--- src/rtl/b1_report_sched.sv ---
// Purpose: snapshots the BOC/TMBOC tracking channels on a PPS epoch and serialises each into a 19-byte framed report.
// Latency: PPS sampled at edge N -> SNAP after N -> header byte valid after edge N+1; back-to-back bytes while rx_ready is high.
// Backpressure: valid/ready byte interface; the byte holds until taken and the frame stalls on rx_ready low; a PPS arriving while busy is dropped and counted.
//
// Ports:
//   rx_clk, rx_rst        clock, asynchronous active-high reset
//   rx_pps                PPS epoch pulse (already synchronised)
//   rx_start, rx_stop     arm / disarm pulses (stop wins when both are high)
//   rx_ch_en[1:0]         channel mask, [0]=BOC [1]=TMBOC
//   rx_boc_*, rx_tmboc_*  live channel state (carrier NCO, code NCO, chip index, prompt I/Q)
//   tx_byte, tx_valid     byte stream towards the UART, accepted when rx_ready is high
//   tx_busy               report in progress (snapshot through the last gap)
//   tx_frame_done         pulses while a frame's checksum byte transfers
//   tx_ovf, tx_ovf_cnt    dropped-PPS pulse and saturating count
module b1_report_sched #(
    parameter logic [7:0] HDR     = 8'hA5,
    parameter int         GAP_CYC = 16
) (
    input  logic        rx_clk,
    input  logic        rx_rst,
    input  logic        rx_pps,
    input  logic        rx_start,
    input  logic        rx_stop,
    input  logic [1:0]  rx_ch_en,
    input  logic [31:0] rx_boc_car_nco,
    input  logic [31:0] rx_boc_prn_nco,
    input  logic [11:0] rx_boc_prn_phs,
    input  logic [23:0] rx_boc_bbP_real,
    input  logic [23:0] rx_boc_bbP_imag,
    input  logic [31:0] rx_tmboc_car_nco,
    input  logic [31:0] rx_tmboc_prn_nco,
    input  logic [11:0] rx_tmboc_prn_phs,
    input  logic [23:0] rx_tmboc_bbP_real,
    input  logic [23:0] rx_tmboc_bbP_imag,
    output logic [7:0]  tx_byte,
    output logic        tx_valid,
    input  logic        rx_ready,
    output logic        tx_busy,
    output logic        tx_frame_done,
    output logic        tx_ovf,
    output logic [7:0]  tx_ovf_cnt
);

    localparam int GW = $clog2(GAP_CYC + 1);

    typedef enum logic [1:0] {IDLE, SNAP, SEND, GAP} state_t;

    state_t         state, state_nxt;
    logic [4:0]     k, k_nxt;             // byte index within the frame
    logic [GW-1:0]  gap_cnt, gap_nxt;
    logic           cur, cur_nxt;         // channel being sent: 0=BOC 1=TMBOC
    logic           armed;
    logic [1:0]     en_q;

    // Snapshot registers, index 0=BOC 1=TMBOC
    logic [31:0]    car_q [2];
    logic [31:0]    prn_q [2];
    logic [11:0]    phs_q [2];
    logic [23:0]    re_q  [2];
    logic [23:0]    im_q  [2];

    logic           xfer;
    logic           last_byte;
    logic           pps_take;
    logic           overrun;

    assign tx_valid      = (state == SEND);
    assign tx_busy       = (state != IDLE);
    assign xfer          = tx_valid & rx_ready;
    assign last_byte     = (k == 5'd18);
    assign tx_frame_done = xfer & last_byte;
    assign pps_take      = rx_pps & armed & (|rx_ch_en) & (state == IDLE);
    assign overrun       = rx_pps & armed & (state != IDLE);

    // ------------------------------------------------------------------
    // Control FSM
    // ------------------------------------------------------------------
    always_ff @(posedge rx_clk or posedge rx_rst) begin
        if (rx_rst) begin
            state   <= IDLE;
            k       <= '0;
            gap_cnt <= '0;
            cur     <= 1'b0;
        end else begin
            state   <= state_nxt;
            k       <= k_nxt;
            gap_cnt <= gap_nxt;
            cur     <= cur_nxt;
        end
    end

    always_comb begin
        state_nxt = state;
        k_nxt     = k;
        gap_nxt   = gap_cnt;
        cur_nxt   = cur;
        case (state)
            IDLE: begin
                if (pps_take) state_nxt = SNAP;
            end
            SNAP: begin
                state_nxt = SEND;
                k_nxt     = '0;
                cur_nxt   = ~rx_ch_en[0];   // BOC first when enabled
            end
            SEND: begin
                if (xfer) begin
                    if (last_byte) begin
                        state_nxt = GAP;
                        gap_nxt   = '0;
                    end else begin
                        k_nxt = k + 5'd1;
                    end
                end
            end
            GAP: begin
                if (gap_cnt == GW'(GAP_CYC - 1)) begin
                    // A disarm during the first frame suppresses the TMBOC frame.
                    if (!cur && en_q[1] && armed && !rx_stop) begin
                        state_nxt = SEND;
                        k_nxt     = '0;
                        cur_nxt   = 1'b1;
                    end else begin
                        state_nxt = IDLE;
                    end
                end else begin
                    gap_nxt = gap_cnt + GW'(1);
                end
            end
            default: state_nxt = IDLE;
        endcase
    end

    // ------------------------------------------------------------------
    // Arming, snapshot and overrun bookkeeping
    // ------------------------------------------------------------------
    always_ff @(posedge rx_clk or posedge rx_rst) begin
        if (rx_rst) begin
            armed      <= 1'b0;
            en_q       <= '0;
            tx_ovf     <= 1'b0;
            tx_ovf_cnt <= '0;
            for (int i = 0; i < 2; i++) begin
                car_q[i] <= '0;
                prn_q[i] <= '0;
                phs_q[i] <= '0;
                re_q[i]  <= '0;
                im_q[i]  <= '0;
            end
        end else begin
            if (rx_stop)       armed <= 1'b0;
            else if (rx_start) armed <= 1'b1;

            if (state == SNAP) begin
                en_q     <= rx_ch_en;
                car_q[0] <= rx_boc_car_nco;
                prn_q[0] <= rx_boc_prn_nco;
                phs_q[0] <= rx_boc_prn_phs;
                re_q[0]  <= rx_boc_bbP_real;
                im_q[0]  <= rx_boc_bbP_imag;
                car_q[1] <= rx_tmboc_car_nco;
                prn_q[1] <= rx_tmboc_prn_nco;
                phs_q[1] <= rx_tmboc_prn_phs;
                re_q[1]  <= rx_tmboc_bbP_real;
                im_q[1]  <= rx_tmboc_bbP_imag;
            end

            tx_ovf <= overrun;
            if (overrun && tx_ovf_cnt != 8'hFF) tx_ovf_cnt <= tx_ovf_cnt + 8'd1;
        end
    end

    // ------------------------------------------------------------------
    // Frame assembly: the whole frame is built from the frozen snapshot and
    // the current byte is picked by shifting it left by k bytes.
    // ------------------------------------------------------------------
    logic [7:0]   id_s;
    logic [7:0]   chk_s;
    logic [135:0] body;
    logic [151:0] frame;
    logic [151:0] frame_sh;

    always_comb begin
        id_s  = cur ? 8'h02 : 8'h01;
        body  = {id_s, car_q[cur], prn_q[cur], 4'h0, phs_q[cur], re_q[cur], im_q[cur]};
        chk_s = '0;
        for (int i = 0; i < 17; i++) chk_s = chk_s ^ body[8*i +: 8];
        frame    = {HDR, body, chk_s};
        frame_sh = frame << {k, 3'b000};
    end

    assign tx_byte = (state == SEND) ? frame_sh[151:144] : 8'h00;

endmodule

--- config.mk ---
export PLATFORM = ihp-sg13g2
export DESIGN_NAME = b1_report_sched
export DESIGN_NICKNAME = d
export VERILOG_FILES = /design/src/rtl/b1_report_sched.sv
export SDC_FILE = /design/constraint.sdc
export NUM_CORES = 1
export LEC_CHECK = 0
export ABC_CLOCK_PERIOD_IN_PS = 6950
export BUFFER_PORTS_ARGS = -buffer_cell sg13g2_buf_4
export CORE_MARGIN = 24
export CORE_UTILIZATION = 45
export CTS_CLUSTER_DIAMETER = 60
export CTS_CLUSTER_SIZE = 7
export DETAILED_ROUTE_END_ITERATION = 7
export PLACE_DENSITY = 0.7
export SETUP_SLACK_MARGIN = 0.15
export SLEW_MARGIN = 20
export SYNTH_ARGS = -nofsm -noshare
export SYNTH_HDL_FRONTEND = slang
export SYNTH_SLANG_ARGS = --single-unit
--- constraint.sdc ---
create_clock -name rx_clk -period 6.95 [get_ports rx_clk]
set_input_delay 0.3475 -clock rx_clk [delete_from_list [all_inputs] [get_ports rx_clk]]
set_output_delay 0.3475 -clock rx_clk [all_outputs]
set_load 0.02 [all_outputs]
==> results.toml, run 1 <==
[outcome]
status = "complete, no violations"

[hold_path]
worstHoldPathType = "in -> reg"

[drt]
wl_metal2_um = 33300
post_drt_wl_per_cell_um = 40.6
top_layer = "Metal5"
wirelength_um = 63000
drtIter0Drc = 569
metal4_length_um = 862
via_per_inst = 6.42
drc_errors = 0
drt-pass1-iter-count = 4
num_vias = 9962
dr_wl_metal3_um = 28700
ant_nets = 0

[final_layout]
finalNonFillerCells = 1552
design_area_sq_um = 33400
area_growth_pct = 23.6
fin_nets = 1792
mostFrequentLayoutCell = "mux2_1"
diodes = 0
final_cell_mix = "mux2_1 (278), buf_4 (275), dfrbpq_1 (272)"
drive_gt1_frac = 0.232
final_util = 0.565

[clock_network]
tritoncts = "built"
clock_sinks = 272
hold_buffers = 0
numCtsBuffers = 54
postCtsSetupRepairBufs = 0
root_buffer = "buf_8"
clk_latency_ns = 0.32
cts-resized-gates = 0
cts-htree-levels = 3
clkSlewWorstSetupHoldPaths_ns = 0.02
ctsLongestPathBuffers = 3

[setup_path]
slowest_delay_ns = 0.22
critPathKind = "reg -> out"
arrival_ns = 2.72
cp-end-kind = "primary output"
worstPathMaxFanout = 8
worst-r2r-setup-slack_ns = 4.74
path_buf_inv = 8
cp.required_ns = 6.60
cp_common_cell = "buf_1"
cp_cell_sequence = "buf_1 -> buf_1 -> buf_1 -> buf_1 -> buf_1 -> buf_1 -> buf_1 -> nor2_1 -> a21oi_1 -> xnor2_1 -> xnor2_1 -> xnor2_1 -> a21o_1 -> buf_4"
slowest_stage = "buf_1"
crit_family = "buffers and inverters"
startpoint_type = "flop"

[global_routing]
gr-total-overflow = 0
antenna_found_initial = 0
grt_first_pass_wirelength_um = 89700
grt_start_max_net_pins = 9
grt_pass1_vias = 10925
grt_use_total = 0.0949

[sta]
post-route-period-util = 0.442
drv_fanout = 0
worstMarginPinSlew_ns = 0.430
holdWs_ns = 0.169
maxSlewViolCount = 0
finClkSkew_ns = 0.00626
maxSlewHeadroom = 0.828
setup_viol = 0
rsz0062_at_grt = "no"
finalHoldViolations = 0
fin_crit_ns = 3.07
setup_ws_ns = 3.88
tns_ns = 0
fmax_ghz = 0.326

[placed_design]
place_hpwl_um = 51900
place_congestion = 0.560
pre_cts_slack_ns = 4.21
dp_cells = 1480
place_area_sq_um = 30700
io_buffers = 275

[job]
max-cap-violations = 0

[synthesis]
synth-seq-cells = 272
synthCells = 1143
synth_area_per_cell_sq_um = 23.7
syn_area_sq_um = 27100
synthesis.nets = 1399
synth-seq-area-share = 0.493
synth_ff_type = "dfrbpq_1"
ys_warn_count = 1
ys_types = 35

[floorplan]
start_util = 0.457
core_sq_um = 59200
dieArea_sq_um = 86000
rows = 64
taps = 0
pin_count = 276
die_y_um = 293
die_x_um = 293

[power_and_ir_drop]
p_per_area_nw_per_um2 = 254
peakVddDrop_mv = 2.89
p_leak_nw = 1900
p_total_mw = 8.49
## worst reg2reg max path: cells and delay by family (launching register included)
family,cells,stage delay [ns]
buffers and inverters,6,1.33
AND/OR/NAND/NOR,1,0.35
multiplexers,1,0.21
flip-flops,1,0.20
## cells in the mapped netlist (8+ instances only)
master | n | area (sq um)
xnor2_1 | 142 | 2060
nand2_1 | 26 | 189
a22oi_1 | 9 | 97.6
nor2b_1 | 8 | 72.6
nand3_1 | 11 | 99.8
buf_4 | 9 | 131
buf_16 | 11 | 499
inv_1 | 12 | 65.3
nor2_1 | 66 | 479
buf_2 | 29 | 263
xor2_1 | 50 | 726
buf_8 | 13 | 307
mux2_1 | 278 | 5040
a21oi_1 | 62 | 562
dfrbpq_1 | 272 | 13300
o21ai_1 | 25 | 227
mux4_1 | 59 | 2250
## logic make-up (layout without fill, tap and decap cells)
logic type                count (synthesis)  after routing  synth area share
muxes                                   337            337             0.270
DFF                                     272            272             0.493
xor gates and xnor gates                192            192             0.103
and+or+nand+nor                         147            147            0.0449
AOI/OAI and AO/OA                       111            111            0.0404
buffers and inverters                    84            493            0.0496
## registers in the layout, indices dropped and copies added (netlist names), 2 cells and up
name and cells:
car_q 64, prn_q 64, im_q 48, re_q 48
phs_q 24, tx_ovf_cnt 8, gap_cnt 5, k 5
state 2
## area by class of cell
cell class	count	area, sq um
Timing Repair Buffer	406	4940
Clock buffer	64	2640
Sequential cell	272	13300
Multi-Input combinational cell	787	12400
Clock inverter	8	54.4
Fill cell	2960	25800
Inverter	15	90.7
## power by group
part / switching (mW) / internal (mW) / total, mW
combinational: 1.32 / 1.76 / 3.08
sequential: 0.519 / 3.14 / 3.66
clock: 0.532 / 1.21 / 1.74
## path summary, 6_finish.rpt
| path | from | to | cells past startpoint |
|---|---|---|---|
| max | cur | tx_byte[0] | 14 |
| min | rx_stop | armed | 2 |
| max reg2reg | state[0] | prn_q[1] | 8 |
| min reg2reg | gap_cnt[4] | gap_cnt[4] | 2 |
| max in group asynchronous | rx_rst | prn_q[18] | 7 |
| min in group asynchronous | rx_rst | prn_q[47] | 2 |
## metal layers
layer / up-vias / global-route usage
Metal5: - / 0
Metal2: 4682 / 0.231
Metal3: 123 / 0.155
Metal1: 5155 / -
Metal4: 2 / 0.000653
Note: power is estimated with default switching activity, not from simulation.
==> run 2, diff against run 1 <==
Settings changed: ABC_CLOCK_PERIOD_IN_PS 6950 to 2720, PLACE_DENSITY 0.7 to 0.73.
Clock period 6.95 ns to 2.72 ns, I/O delays scaled along.
==> run 2 against run 1 <==
  * Worst hold slack lost 0.14 ns
  * Flip-flop and latch count is the same
  * Final cell count grew 17%
  * Utilization grew 6.9 points
  * First-iteration DRC count grew 6.9%
  * Worst setup slack lost 3.5 ns
  * Largest power group unchanged
==> results.toml, run 2 (synthesized netlist as in run 1, its figures left out) <==
[global_routing]
antenna_found_initial = 0
grt_start_max_net_pins = 9
grt_use_total = 0.105
grt_pass1_vias = 12146
gr-total-overflow = 0
grt_first_pass_wirelength_um = 99700

[setup_path]
rr_startpoint = "state[0]"
startpoint_type = "flop"
cp.required_ns = 2.58
critPathKind = "reg -> out"
arrival_ns = 2.16
ff2ff_path_depth = 6
cp-end-kind = "primary output"
worstPathMaxFanout = 8
worst-r2r-setup-slack_ns = 0.84
reg2reg_to = "phs_q[21]"

[final_layout]
area_growth_pct = 38.7
final_util = 0.633
diodes = 0
final_cell_mix = "mux2_1 (278), buf_4 (276), dfrbpq_1 (272)"
drive_gt1_frac = 0.202
fin_nets = 2058
top_regs = "car_q: 64 flops, prn_q: 64 flops"
design_area_sq_um = 37500
mostFrequentLayoutCell = "mux2_1"

[sta]
finalHoldViolations = 0
finClkSkew_ns = 0.0116
drv_fanout = 0
fin_crit_ns = 2.30
setup_viol = 0
fmax_ghz = 0.435
tns_ns = 0
maxSlewHeadroom = 0.732
rsz0062_at_grt = "no"
worstMarginPinSlew_ns = 0.673
maxSlewViolCount = 0
post-route-period-util = 0.845
setup_ws_ns = 0.421

[hold_path]
hold-path-endpoint = "im_q[15]"
min_from = "rx_tmboc_bbP_imag[15]"
holdPathStages = 2
worstHoldPathType = "in -> reg"

[clock_network]
cts-htree-levels = 3
numCtsBuffers = 50
ctsLongestPathBuffers = 3
clock_sinks = 272
hold_buffers = 236
tritoncts = "built"
clkSlewWorstSetupHoldPaths_ns = 0.03
postCtsSetupRepairBufs = 0
clk_latency_ns = 0.33
cts-resized-gates = 0
root_buffer = "buf_8"

[drt]
wirelength_um = 69500
num_vias = 11316
drtIter0Drc = 608
post_drt_wl_per_cell_um = 38.2
drc_errors = 0
ant_nets = 0
drt-pass1-iter-count = 6
via_per_inst = 6.22

[placed_design]
place_hpwl_um = 52200
pre_cts_slack_ns = 0.776
place_area_sq_um = 31000
io_buffers = 275
place_congestion = 0.574

[power_and_ir_drop]
peakVddDrop_mv = 14.8
p_total_mw = 21.7
p_leak_nw = 1760
p_per_area_nw_per_um2 = 579

[floorplan]
die_x_um = 293
start_util = 0.457
core_sq_um = 59200
rows = 64
pin_count = 276
dieArea_sq_um = 86000
taps = 0
die_y_um = 293

[outcome]
status = "complete, no violations"

[job]
max-cap-violations = 0
[run 2: report_power, final]
part,switching (mW),internal (mW),total [mW]
Sequential,1.35,8.04,9.39
Combinational,3.44,4.73,8.17
Clock,1.33,2.83,4.16
[run 2: layer usage]
layer   part of all wire  vias to the layer above  GRT usage  wire length (um)
Metal5                 0                        -          0                 0
Metal1                 -                     5693          -                 -
Metal4             0.024                        0    0.00146              1660
Metal2              0.54                     5399      0.264             37900
Metal3              0.43                      224      0.163             30000
[run 2: layout make-up]
type	instances	area (sq um)
Timing Repair Buffer	676	9230
Clock inverter	10	58.1
Clock buffer	58	2410
Inverter	15	96.2
Sequential cell	272	13300
Multi-Input combinational cell	787	12400
Fill cell	2593	21700
[run 2: per-stage QoR]
| stage | std cells | hold slack, ns |
|---|---|---|
| floorplan | 1143 | 0.192 |
| global placement | 1500 | 0.265 |
| detailed placement | 1500 | 0.270 |
| CTS | 1804 | 0.000102 |
| global route | 1818 | 0.00122 |
| finish | 1818 | 0.0298 |
[run 2: worst max path at each step]
stage	from	endpoint	depth (start not counted)
final	cur	tx_byte[3]	11
after global routing	cur	tx_byte[3]	11
after CTS	cur	tx_byte[3]	11
after detailed placement	cur	tx_byte[3]	11
after global placement	cur	tx_byte[3]	11
after floorplan	rx_rst	armed	1
[run 2: critical path, stage by stage (launching register included)]
cell      delay, ns
dfrbpq_1       0.26
buf_8          0.13
buf_1          0.19
buf_1          0.17
buf_1          0.19
nor2_1         0.07
a21oi_1        0.10
xnor2_1        0.18
xnor2_1        0.16
xnor2_1        0.11
o21ai_1        0.12
buf_4          0.15
